[config.mk]
export PLATFORM = ihp-sg13g2
export DESIGN_NAME = axi_stream_packet_arbiter
export DESIGN_NICKNAME = d
export VERILOG_FILES = /design/src/rtl/axi_stream_packet_arbiter.sv
export SDC_FILE = /design/constraint.sdc
export NUM_CORES = 1
export LEC_CHECK = 0
export ABC_AREA = 1
export ABC_CLOCK_PERIOD_IN_PS = 1000
export BUFFER_PORTS_ARGS = -buffer_cell sg13g2_buf_2
export CORE_ASPECT_RATIO = 0.6
export CORE_MARGIN = 20
export CORE_UTILIZATION = 39
export CTS_CLUSTER_DIAMETER = 30
export DETAILED_ROUTE_END_ITERATION = 7
export PLACE_DENSITY_LB_ADDON = 0.12
export SYNTH_ARGS = -nofsm -noshare
export SYNTH_HDL_FRONTEND = slang
export SYNTH_SLANG_ARGS = --single-unit
[constraint.sdc]
create_clock -name clk -period 1 [get_ports clk]
set_input_delay 0.15 -clock clk [delete_from_list [all_inputs] [get_ports clk]]
set_output_delay 0.15 -clock clk [all_outputs]
set_load 0.05 [all_outputs]
[src/rtl/axi_stream_packet_arbiter.sv]
// Packet-level round-robin arbiter: merges NUM AXI-Stream sources, grants whole packets,
// tags each with its source on m_tdest and truncates packets longer than MAX_BEATS.
module axi_stream_packet_arbiter #(
    parameter  int NUM       = 4,
    parameter  int DSIZE     = 32,
    parameter  int MAX_BEATS = 8096,
    localparam int CW        = $clog2(NUM)
) (
    input  logic                 clk,
    input  logic                 rst,
    input  logic [NUM*DSIZE-1:0] s_tdata,
    input  logic [NUM-1:0]       s_tvalid,
    input  logic [NUM-1:0]       s_tlast,
    output logic [NUM-1:0]       s_tready,
    output logic [DSIZE-1:0]     m_tdata,
    output logic                 m_tvalid,
    output logic                 m_tlast,
    input  logic                 m_tready,
    output logic [CW-1:0]        m_tdest,
    output logic                 overlong_err,
    output logic                 busy
);

    localparam int BW = $clog2(MAX_BEATS + 1);

    typedef enum logic [1:0] {
        ST_IDLE,
        ST_PASS,
        ST_DROP
    } state_t;

    state_t          r_state;
    logic [CW-1:0]   r_grant;
    logic [CW-1:0]   r_prio_ptr;
    logic [BW-1:0]   r_beat_cnt;
    logic            r_overlong_err;
    logic            r_busy;

    logic [DSIZE-1:0] w_sel_data;
    logic             w_sel_valid;
    logic             w_sel_last;
    logic [CW-1:0]    w_arb_grant;
    logic [CW-1:0]    w_next_prio;
    logic             w_limit;
    logic             w_out_beat;

    // First requester found walking forward from ptr, wrapping modulo NUM.
    function automatic logic [CW-1:0] rr_pick(input logic [NUM-1:0] req,
                                              input logic [CW-1:0]  ptr);
        logic [CW-1:0] pick;
        logic          found;
        int            idx;
        pick  = ptr;
        found = 1'b0;
        for (int k = 0; k < NUM; k++) begin
            idx = (int'(ptr) + k) % NUM;
            if (!found && req[idx]) begin
                found = 1'b1;
                pick  = CW'(idx);
            end
        end
        return pick;
    endfunction

    assign w_arb_grant = rr_pick(s_tvalid, r_prio_ptr);
    assign w_next_prio = (r_grant == CW'(NUM - 1)) ? '0 : r_grant + CW'(1);
    assign w_limit     = (r_beat_cnt == BW'(MAX_BEATS - 1));

    // NOTE: every variable written in always_comb gets a default first, so no latch is inferred.
    always_comb begin
        w_sel_data  = '0;
        w_sel_valid = 1'b0;
        w_sel_last  = 1'b0;
        for (int i = 0; i < NUM; i++) begin
            if (r_grant == CW'(i)) begin
                w_sel_data  = s_tdata[i*DSIZE +: DSIZE];
                w_sel_valid = s_tvalid[i];
                w_sel_last  = s_tlast[i];
            end
        end
    end

    assign w_out_beat = (r_state == ST_PASS) && w_sel_valid && m_tready;

    // Zero-latency data path; only the granted channel ever sees ready.
    always_comb begin
        s_tready = '0;
        m_tdata  = '0;
        m_tvalid = 1'b0;
        m_tlast  = 1'b0;
        case (r_state)
            ST_PASS: begin
                m_tdata           = w_sel_data;
                m_tvalid          = w_sel_valid;
                m_tlast           = w_sel_last || w_limit;
                s_tready[r_grant] = m_tready;
            end
            ST_DROP: begin
                s_tready[r_grant] = 1'b1;
            end
            default: ;
        endcase
    end

    // NOTE: sequential state uses non-blocking assignments so all registers update from pre-edge values.
    always_ff @(posedge clk or posedge rst) begin
        if (rst) begin
            r_state        <= ST_IDLE;
            r_grant        <= '0;
            r_prio_ptr     <= '0;
            r_beat_cnt     <= '0;
            r_overlong_err <= 1'b0;
            r_busy         <= 1'b0;
        end else begin
            r_overlong_err <= 1'b0;
            case (r_state)
                ST_IDLE: begin
                    if (|s_tvalid) begin
                        r_grant    <= w_arb_grant;
                        r_beat_cnt <= '0;
                        r_state    <= ST_PASS;
                        r_busy     <= 1'b1;
                    end
                end
                ST_PASS: begin
                    if (w_out_beat) begin
                        r_beat_cnt <= r_beat_cnt + BW'(1);
                        if (w_sel_last) begin
                            r_prio_ptr <= w_next_prio;
                            r_state    <= ST_IDLE;
                            r_busy     <= 1'b0;
                        end else if (w_limit) begin
                            // Truncation beat: tlast was forced, swallow the rest of the input packet.
                            r_overlong_err <= 1'b1;
                            r_state        <= ST_DROP;
                        end
                    end
                end
                ST_DROP: begin
                    if (w_sel_valid && w_sel_last) begin
                        r_prio_ptr <= w_next_prio;
                        r_state    <= ST_IDLE;
                        r_busy     <= 1'b0;
                    end
                end
                default: begin
                    r_state <= ST_IDLE;
                    r_busy  <= 1'b0;
                end
            endcase
        end
    end

    assign m_tdest      = r_grant;
    assign overlong_err = r_overlong_err;
    assign busy         = r_busy;

endmodule

# Yosys cells after proc, flatten, opt, wreduce, memory -nomap -nowiden
# Index checks and enable logic that the tools add are counted.
totals:
  reg_bits: 21
  input_bits: 139
  output_inout_bits: 42
  elab_cells: 114
op_classes:
  n_addsub: 5
  magnitude_cmp: 6
  n_eq_ne: 11
  muxes: 58
  bitwise_logic: 4
  reduce_logical: 24
op_table:
  columns: ["operator", "count"]
  rows:
  - ["32-bit 2-to-1 mux", 5]
  - ["1-bit 2-to-1 mux", 29]
  - ["13-bit 2-to-1 mux", 2]
  - ["13-bit case mux with 2 select lines", 1]
  - ["2-bit 2-to-1 mux", 12]
  - ["13-bit by 1-bit adder with 13-bit output, second input constant", 1]
  - ["13-bit == test, second input constant", 1]
  - ["3-bit by 4-bit < comparator with 1-bit output, second input constant", 3]
  - ["4-bit AND reduction", 3]
  - ["1-bit binary-select mux with 2-bit select", 4]
  - ["2-bit inequality test, second input constant", 4]
  - ["4-bit case mux with 2 select lines", 1]
  - ["1-bit logical AND", 7]
  - ["2-bit == test, second input constant", 3]
  - ["2-bit by 3-bit < comparator with 1-bit output, second input constant", 2]
  - ["2-bit case mux with 3 select lines", 1]
  - ["2-bit OR reduction", 3]
  - ["2-bit by 1-bit adder with 2-bit output, second input constant", 2]
  - ["2-bit adder, second input constant", 2]
  - ["4-bit AND", 1]
  - ["2-bit by 1-bit == test with 1-bit output, second input constant", 2]
  - ["2-bit zero test", 2]
  - ["2-bit case mux with 2 select lines", 1]
  - ["2-bit nonzero test", 2]
  - ["other kinds (10)", 14]

# Logic depth before layout (Yosys ltp)
# Gate-level depths: netlist (run 1).
depth:
  word_depth: 14
  ltp_mapped: 13
  depth_no_buf: 13

# Worst setup path after synthesis (run 1)
# OpenSTA, ideal clock, no wires.
synth_path:
  kind: "reg-to-reg"
  from: "reg r_grant[0] (netlist: m_tdest[0])"
  to: "reg r_beat_cnt[1]"
  setup_time_ns: 0.118
  t_arrival_ns: 1.387
  t_required_ns: 0.882
  slack_ns: -0.505
  path_stages_with_launch: 14
  path_buffers: 0
  period_less_slack_ns: 1.505
  path_cell_list: "dfrbpq_1 -> inv_1 -> nor2_2 -> nand2_1 -> o21ai_1 -> nor2_1 -> nor2_2 -> nand2_2 -> nand2_2 -> inv_2 -> nor2_2 -> nand2_1 -> nand2_1 -> nor2_1"
synth_via:
  elab_chain_cells: 9
  elab_cells_between_ends: 12
  cone_classes: "eq/ne: 4; mux: 4; reduce/logical: 4"
synth_rtl:
  columns: ["item", "line", "rtl"]
  rows:
  - ["from (decl)", "33", "logic [CW-1:0] r_grant;"]
  - ["from (signal assigned)", "119", "r_grant <= w_arb_grant;"]
  - ["2-bit zero test", "75", "if (r_grant == CW'(i)) begin"]
  - ["1-bit 2-to-1 mux (3 in series)", "75", null]
  - ["1-bit 2-to-1 mux *", "75", null]
  - ["1-bit logical AND * (2 in series)", "83", "assign w_out_beat = (r_state == ST_PASS) && w_sel_valid && m_tready;"]
  - ["2-bit inequality test (no source line) *", null, null]
  - ["3-bit AND reduction (no source line) *", null, null]
  - ["to (signal assigned)", "127", "r_beat_cnt <= r_beat_cnt + BW'(1);"]
  - ["to (decl)", "35", "logic [BW-1:0] r_beat_cnt;"]
# Every way passes the cells marked *; elsewhere a longest branch is shown, timed or not.
# A chain may end at the register's enable or synchronous reset.

# Final worst setup path (run 1)
layout_path:
  from: "reg r_grant[0] (netlist: m_tdest[0])"
  to: "reg r_state[0]"
layout_via:
  elab_chain_cells: 9
  elab_cells_between_ends: 22
  cone_classes: "eq/ne: 6; mux: 11; reduce/logical: 5"
layout_rtl:
  columns: ["item", "line", "rtl"]
  rows:
  - ["2-bit zero test", "75", null]
  - ["1-bit 2-to-1 mux (4 in series)", "75", null]
  - ["1-bit logical AND (2 in series)", "83", null]
  - ["2-bit inequality test (no source line)", null, null]
  - ["4-bit AND reduction (no source line)", null, null]
  - ["to (signal assigned)", "108", "r_state <= ST_IDLE;"]
  - ["to (signal assigned)", "121", "r_state <= ST_PASS;"]
  - ["to (signal assigned)", "130", "r_state <= ST_IDLE;"]
  - ["to (decl)", "32", "state_t r_state;"]
# Several ways; a longest one is shown, not always the timed one. The select of a mux whose other input is x is not followed.

==> metrics.cfg, run 1 <==
[setup_path]
cp_common_cell = nor2_2
critPathSlowestCell = dfrbpq_2
cp.arrival_ps = 1390
crit_buf_inv = 3
crit_cells = 12
worst-setup-path-type = reg2reg
worst-r2r-cell-count = 12
crit_path_start_kind = register
critPathMaxStageDelay_ps = 210
crit_fanout = 4
path_cells = inv_2 > nor2_2 > buf_2 > nand2_2 > o21ai_1 > nor2_2 > inv_1 > a21oi_1 > nor2_2 > nand3_1 > nand2_1 > nand2_1
cpLargestDelayFamily = simple AND/OR/NAND/NOR gates
end_kind = register
cp.required_ps = 1080

[floorplanning]
initial_core_util_pct = 41.3
row_count = 19
io_pins = 181
die_area_mm2 = 0.0193
die_w_um = 166
die_h_um = 116
n_tap_cell = 0
coreArea_mm2 = 0.00903

[sta]
worst_pin_slew_ps = 201
slew_viol_final = 0
fin_crit_sh_pct = 131
skew_ps = 4.37
fin_crit_ps = 1310
rsz0062_at_grt = true
slew_headroom_pct = 92.0
drv_fanout = 0
final_hold_viol_count = 0
setup-tns-final_ps = -13780
setup_ws_ps = -314
setup_viol = 59
fmax_ghz = 0.761

[job]
maxCapViolCount = 0

[run_status]
status = finished with violations
failed_checks = negative setup slack

[clocking]
cts_max_level = 2
clk_latency_ps = 190
tritoncts = built
clk_pin_slew_ps = 40
cts_buffer_depth = 2
cts_buffers = 5
cts_sinks = 21
cts_hold_buf = 0
cts-root-buf = buf_4

[synth]
yosysTopAreaCellShare_pct = 27.6
ys_ff_latch = 21
syn_nets = 473
yosys.cell_types.count = 23
yosys-top-cells-area = dfrbpq_1, a22oi_1, nand2_1
synth_area_per_cell_um2 = 11.2
ys_warn_count = 1
synth_area_mm2 = 0.00373
ys.flop_type = dfrbpq_1
synthCells = 334
yosysSeqAreaShare_pct = 27.6
yosys.area.top_type = dfrbpq_1

[drt]
post_drt_wl_per_cell_um = 29.2
metal3_length_mm = 7.47
firstDrtPassIters = 4
finalWirelength_mm = 17.8
top_layer = Metal5
drtIter0Drc = 230
via_per_inst = 5.97
vias = 3642
drc_errors = 0
wl_metal2_mm = 9.03
ant_nets = 0
wl_metal4_mm = 1.32

[cells_and_area]
syn2layout_area_growth_pct = 102
drive_gt1_share_pct = 55.1
final_net_count = 748
fin_cells = 610
diodes = 0

[power]
vdd_drop_max_mv = 92.7
p_leak_nw = 183
power_density_mw_per_mm2 = 1310

[placed_design]
portBuffers = 180
dpl.cell_count = 587
hpwl_mm = 14.0
gp_congestion = 0.663

[grt]
grt_remaining_overflow = 0
grt_usage_pct = 11.8
antenna_found_initial = 0
grt_max_degree = 9
grt_pass1_wl_mm = 25.7
grt_pass1_vias = 3383

[hold_path]
worstHoldPathCells = 4
hp-class = in2reg

[layout by cell type (no fill, tap or decap)]
master	instances
a21o_1	1
nand2_1	51
xnor2_1	2
dfrbpq_2	6
nor4_1	2
inv_1	27
nand2_2	23
buf_4	15
nand3_1	15
a22oi_1	64
dfrbpq_1	15
nor2_2	20
nor2_1	11
buf_2	161
nor3_2	4
buf_8	58
a21oi_2	37
o21ai_1	11
nand3b_1	2
nand2b_1	1
buf_16	2
nand4_1	1
nor2b_2	2
xor2_1	1
a21oi_1	8
nor3_1	2
inv_4	2
buf_1	57
inv_2	6
nor2b_1	3
[synthesized netlist by cell type (2+ instances only)]
master    instances
a21oi_1          45
a22oi_1          64
buf_1            19
dfrbpq_1         21
inv_1            31
nand2_1          71
nand2_2           3
nand3_1          15
nand3b_1          2
nor2_1           25
nor2_2            6
nor2b_1           5
nor3_1            5
nor4_1            2
o21ai_1          11
xnor2_1           2
[power by group]
| part | internal [mW] | switching, mW |
|---|---|---|
| Combinational | 3.63 | 4.25 |
| Sequential | 1.44 | 0.122 |
| Clock | 0.194 | 0.205 |
[routing by layer]
layer	track usage (%)	up-vias
Metal3	18.2	204
Metal1	-	1744
Metal5	0	-
Metal2	30.0	1692
Metal4	0.397	2
[through the flow]
step	area (um2)	util (%)	hold slack, ps	total power, mW	setup slack (ps)
5_1_grt	7520	83.3	263	10.3	-382
2_1_floorplan	3960	-	253	5.13	-374
3_5_place_dp	6380	70.6	283	7.42	-240
6_report	7520	83.3	275	9.83	-314
3_3_place_gp	6360	70.4	288	7.28	-110
4_1_cts	7330	81.2	253	9.33	-237
[area by class of cell]
type | instances | area, um2
Clock inverter | 3 | 16.3
Inverter | 32 | 196
Sequential cell | 21 | 1040
Timing Repair Buffer | 288 | 3480
Multi-Input combinational cell | 261 | 2720
Fill cell | 358 | 1510
Clock buffer | 5 | 72.6
[worst register-to-register path: stages, from the launching register on]
cell,delay [ps]
dfrbpq_2,210
inv_2,40
nor2_2,90
buf_2,120
nand2_2,40
o21ai_1,60
nor2_2,90
inv_1,70
a21oi_1,100
nor2_2,110
nand3_1,150
nand2_1,60
nand2_1,50
[timing repair]
action,4_1_cts,5_1_grt
gates resized for setup,124,39
pin swaps,34,25
gates cloned,0,0
setup buffers,9,8
endpoints found under the setup margin,59,59
[registers in the layout, indices dropped and copies added (netlist names)]
name          count
r_state           2
busy              1
r_beat_cnt       13
m_tdest           2
r_prio_ptr        2
overlong_err      1
[final timing paths]
check | from | end | slack, ps
min reg2reg | busy | busy | 290
max reg2reg | m_tdest[0] | r_state[0] | -310
max | m_tdest[0] | r_state[0] | -310
max in group asynchronous | rst | overlong_err | 490
min | m_tready | overlong_err | 270
min in group asynchronous | rst | r_beat_cnt[1] | 290
[logic make-up after synthesis]
group	count (synthesis)	share of synthesized area, %
xor gates and xnor gates	3	1.17
DFF	21	27.6
buffers and inverters	52	9.05
AOI/OAI and AO/OA	121	32.6
and+or+nand+nor	137	29.6
(Power assumes the default switching activity.)
==> run 2: changes to the inputs <==
--- a/config.mk
+++ b/config.mk
@@ -8,9 +8,11 @@
 export ABC_AREA = 1
 export ABC_CLOCK_PERIOD_IN_PS = 1000
 export BUFFER_PORTS_ARGS = -buffer_cell sg13g2_buf_2
+export CELL_PAD_IN_SITES_DETAIL_PLACEMENT = 2
+export CELL_PAD_IN_SITES_GLOBAL_PLACEMENT = 2
 export CORE_ASPECT_RATIO = 0.6
 export CORE_MARGIN = 20
-export CORE_UTILIZATION = 39
+export CORE_UTILIZATION = 19
 export CTS_CLUSTER_DIAMETER = 30
 export DETAILED_ROUTE_END_ITERATION = 7
 export PLACE_DENSITY_LB_ADDON = 0.12
==> metrics.cfg, run 2 (same netlist as run 1, synthesis figures left out) <==
[run_status]
status = finished with violations
failed_checks = negative setup slack

[power]
switching_share_pct = 44.4
pwr-share-clk_pct = 5.8
power_density_mw_per_mm2 = 1350
vdd_drop_max_mv = 24.5
p_leak_nw = 759
switching_power_mw = 4.75
power_frac_seq_pct = 14.5
p_int_mw = 5.94
power_frac_comb_pct = 79.7
power_mw = 10.7

[grt]
grt_pass1_wl_mm = 30.5
antenna_found_initial = 0
grt_usage_pct = 8.32
grt_max_degree = 9
grt_pass1_vias = 3940
grt_remaining_overflow = 0

[drt]
ant_nets = 0
drtIter0Drc = 167
post_drt_wl_per_cell_um = 32.9
firstDrtPassIters = 4
via_per_inst = 5.56
vias = 3502
finalWirelength_mm = 20.7
drc_errors = 0

[sta]
rsz0062_at_grt = true
setup-tns-final_ps = -10210
setup_ws_ps = -237
fmax_ghz = 0.808
slew_viol_final = 0
worst_pin_slew_ps = 203
drv_fanout = 0
slew_headroom_pct = 91.9
fin_crit_sh_pct = 124
setup_viol = 59
skew_ps = 2.54
final_hold_viol_count = 0
fin_crit_ps = 1240

[setup_path]
critPathMaxStageDelay_ps = 220
crit_buf_inv = 1
r2r_slack_ps = -240
critPathLaunch = m_tdest[0]
crit_fanout = 5
r2r-end = r_beat_cnt[6]
worst-setup-path-type = reg2reg
path_cells = inv_4 > nor2_2 > nand2_2 > o21ai_1 > nor2_2 > nor2_2 > nand2_2 > nand2_2 > nand2_2 > nor2b_2 > nor2_1 > nor2_1
worst-r2r-cell-count = 12
cp_common_cell = nand2_2
end_kind = register
crit_cells = 12
cp.required_ps = 1020
cpLargestDelayFamily = simple AND/OR/NAND/NOR gates
cp.arrival_ps = 1260
regToRegStartpoint = m_tdest[0]
crit_path_start_kind = register
critPathSlowestCell = dfrbpq_2

[clocking]
cts_buffers = 5
clk_pin_slew_ps = 30
tritoncts = built
cts_buffer_depth = 2
clk_latency_ps = 140
cts_max_level = 2
cts-root-buf = buf_8
cts_hold_buf = 0
cts_sinks = 21

[cells_and_area]
regMostFlops = r_beat_cnt
fin_area_mm2 = 0.00795
n_fill_cell = 1346
fin_cells = 630
mostFrequentLayoutCell = buf_2
final_net_count = 768
layout_common_cells = buf_2, buf_1, a22oi_1, buf_8, nand2_1
largest_register_ffs = 13
syn2layout_area_growth_pct = 113
drive_gt1_share_pct = 52.2
diodes = 0

[floorplanning]
die_area_mm2 = 0.0328
n_tap_cell = 0
initial_core_util_pct = 19.5
die_w_um = 221
die_h_um = 149
io_pins = 181
row_count = 28
coreArea_mm2 = 0.0191

[hold_path]
worstHoldPathCells = 2
hp-class = reg2reg
hp-start = busy
whs_endpoint = busy

[job]
maxCapViolCount = 0

[placed_design]
hpwl_mm = 17.2
preCtsSetupSlack_ps = -286
dpl.cell_count = 589
portBuffers = 180
place_area_mm2 = 0.00635
gp_congestion = 0.620

[run 2: layer usage]
metal | vias to the layer above | GRT usage [%] | wire length [um]
Metal3 | 40 | 12.8 | 8760
Metal5 | - | 0 | 6
Metal4 | 2 | 0 | 276
Metal2 | 1674 | 21.5 | 11700
Metal1 | 1786 | - | -
[run 2: worst max path at each step]
stage | endpoint | slack, ps
2_1_floorplan | r_beat_cnt[1] | -370
6_report | r_beat_cnt[6] | -240
5_1_grt | r_beat_cnt[6] | -310
3_5_place_dp | r_beat_cnt[9] | -290
4_1_cts | r_beat_cnt[5] | -200
3_3_place_gp | m_tdata[19] | -170
[run 2: final cells by class]
type | instances | area [um2] | share of cell area, %
Inverter | 32 | 207 | 2.60
Clock inverter | 3 | 16.3 | 0.205
Sequential cell | 21 | 1040 | 13.1
Timing Repair Buffer | 308 | 3850 | 48.5
Clock buffer | 5 | 118 | 1.48
Multi-Input combinational cell | 261 | 2720 | 34.2
[run 2: worst register-to-register path, stage delays in order (launching register included)]
cell and delay [ps]:
dfrbpq_2 220, inv_4 40, nor2_2 100, nand2_2 60
o21ai_1 70, nor2_2 80, nor2_2 80, nand2_2 60
nand2_2 110, nand2_2 120, nor2b_2 90, nor2_1 50
nor2_1 50
[run 2: power by group through the flow]
stage                     sequential [mW]  clock (mW)  combinational (mW)
final                                1.55       0.623                8.53
after global routing                 1.57       0.670                9.07
after CTS                            1.54       0.641                8.25
after global placement               1.54           0                5.91
after detailed placement             1.55           0                6.00
after floorplan                      1.61           0                3.53
[run 2: stage by stage]
| step | utilization [%] | hold WS [ps] |
|---|---|---|
| final | 41.6 | 298 |
| after global routing | 41.6 | 323 |
| after CTS | 40.6 | 305 |
| after detailed placement | 33.2 | 286 |
| after global placement | 33.2 | 284 |
| after floorplan | - | 253 |
[run 2: repair_timing]
item | 4_1_cts | 5_1_grt
endpoints found under the setup margin | 59 | 59
resized for setup | 151 | 30
setup buffers | 27 | 15
pin swaps | 50 | 51
==> run 3: changes to the inputs <==
--- a/config.mk
+++ b/config.mk
@@ -11,7 +11,7 @@
 export CELL_PAD_IN_SITES_DETAIL_PLACEMENT = 2
 export CELL_PAD_IN_SITES_GLOBAL_PLACEMENT = 2
 export CORE_ASPECT_RATIO = 0.6
-export CORE_MARGIN = 20
+export CORE_MARGIN = 18
 export CORE_UTILIZATION = 19
 export CTS_CLUSTER_DIAMETER = 30
 export DETAILED_ROUTE_END_ITERATION = 7
==> constraint.sdc (replaced) <==
create_clock -name clk -period 1 [get_ports clk]
set_input_delay 0.15 -clock clk [delete_from_list [all_inputs] [get_ports clk]]
set_output_delay 0.15 -clock clk [all_outputs]
set_load 0.1 [all_outputs]
==> metrics.cfg, run 3 (same netlist as run 1, synthesis figures left out) <==
[run_status]
status = finished with violations
failed_checks = negative setup slack

[power]
power_density_mw_per_mm2 = 1510
power_frac_comb_pct = 83.4
p_int_mw = 6.88
p_leak_nw = 743
pwr-share-clk_pct = 4.7
vdd_drop_max_mv = 15.6
power_frac_seq_pct = 11.9
switching_share_pct = 47.4
switching_power_mw = 6.20

[setup_path]
crit_path_start_kind = register
cp.required_ps = 850
cp.arrival_ps = 1130
r2r_slack_ps = -280
worst-setup-path-type = reg2out
cp_common_cell = buf_8
critPathSlowestCell = dfrbpq_2
critPathMaxStageDelay_ps = 230
cpLargestDelayFamily = buffers and inverters
crit_fanout = 8
crit_buf_inv = 5
end_kind = primary output
path_cells = buf_8 > inv_4 > nor2_2 > buf_8 > buf_1 > a22oi_1 > a21oi_2 > buf_16

[floorplanning]
die_h_um = 145
coreArea_mm2 = 0.0191
die_area_mm2 = 0.0314
die_w_um = 217
n_tap_cell = 0
io_pins = 181
row_count = 28
initial_core_util_pct = 19.5

[drt]
metal3_length_mm = 8.63
wl_metal2_mm = 11.8
via_per_inst = 5.61
firstDrtPassIters = 4
finalWirelength_mm = 21.0
drtIter0Drc = 159
drc_errors = 0
wl_metal4_um = 547
vias = 3510
top_layer = Metal4
ant_nets = 0
post_drt_wl_per_cell_um = 33.6

[grt]
grt_pass1_wl_mm = 31.0
grt_pass1_vias = 4005
grt_max_degree = 9
antenna_found_initial = 0
grt_remaining_overflow = 0
grt_usage_pct = 8.71

[cells_and_area]
syn2layout_area_growth_pct = 133
mostFrequentLayoutCell = buf_2
drive_gt1_share_pct = 53.2
diodes = 0
final_net_count = 764
regMostFlops = r_beat_cnt
largest_register_ffs = 13
layout_common_cells = buf_2, buf_1, a22oi_1, nand2_1, buf_16

[clocking]
cts_sinks = 21
cts_max_level = 2
cts_buffer_depth = 2
cts_buffers = 5
tritoncts = built
cts-root-buf = buf_8
clk_pin_slew_ps = 30
cts_hold_buf = 0
clk_latency_ps = 140

[sta]
skew_ps = 3.20
rsz0062_at_grt = true
drv_fanout = 0
worst_pin_slew_ps = 221
setup_viol = 59
fin_crit_sh_pct = 128
fin_crit_ps = 1280
slew_headroom_pct = 91.2
final_hold_viol_count = 0
slew_viol_final = 0
fmax_ghz = 0.781
setup_ws_ps = -281
hold_ws_ps = 294

[placed_design]
preCtsSetupSlack_ps = -235
gp_congestion = 0.606
portBuffers = 180
hpwl_mm = 17.6

[job]
maxCapViolCount = 0

[hold_path]
hp-class = reg2reg

run 3: cell types whose count changed in the layout (fill, tap and decap cells not counted), moves of 3 or more:
cell / before / now
buf_1: 79 / 72
buf_4: 5 / 9
buf_8: 61 / 30
inv_2: 5 / 8
buf_16: 10 / 43
buf_2: 158 / 155
run 3: metrics by stage:
| step | util [%] | cell area (um2) | setup TNS (ps) | std cells | power (mW) |
|---|---|---|---|---|---|
| floorplan | - | 3950 | -21030 | 334 | 6.40 |
| detailed placement | 40.9 | 7810 | -8860 | 598 | 11.3 |
| CTS | 44.6 | 8510 | -13500 | 624 | 12.8 |
| global placement | 40.9 | 7810 | -5980 | 598 | 11.1 |
| global route | 45.4 | 8680 | -17820 | 626 | 13.8 |
| finish | 45.4 | 8680 | -12820 | 626 | 13.1 |
run 3: per-layer routing:
metal / global-route usage, % / vias to the layer above
Metal4: 0.239 / 0
Metal3: 13.1 / 35
Metal1: - / 1788
Metal2: 22.6 / 1687
Metal5: 0 / -
run 3: worst reg2reg max path: cells and delay by family, from the launching register on:
family | cells | stage delay, ps
AO/OA/AOI/OAI | 1 | 50
buffers and inverters | 4 | 300
flip-flops | 1 | 210
AND/OR/NAND/NOR | 8 | 580
run 3: layout make-up:
cell class,instances,area [um2]
clock buffer,5,118
inverter,32,200
clock inverter,3,16.3
fill,1279,10400
timing repair buffer,304,4600
multi-input combinational,261,2710
sequential,21,1040
run 3: worst paths after layout:
path / endpoint / startpoint / cells past startpoint
min in group asynchronous: r_state[0] / rst / 2
setup reg to reg: r_beat_cnt[9] / m_tdest[0] / 13
hold reg to reg: busy / busy / 2
hold / removal: busy / busy / 2
setup / recovery: m_tdata[20] / m_tdest[1] / 8
max in group asynchronous: r_beat_cnt[11] / rst / 4
run 3: power by group through the flow:
stage               registers, mW  logic (mW)  clock network, mW
floorplan                    1.71        4.69                  0
global placement             1.53        9.58                  0
detailed placement           1.55        9.72                  0
CTS                          1.55        10.7              0.627
global route                 1.57        11.5              0.664
finish                       1.56        10.9              0.614
run 3: what timing repair did:
action / in CTS / in global routing
pin swaps: 55 / 25
resized for setup: 73 / 26
setup buffers: 21 / 6
endpoints found under the setup margin: 59 / 59
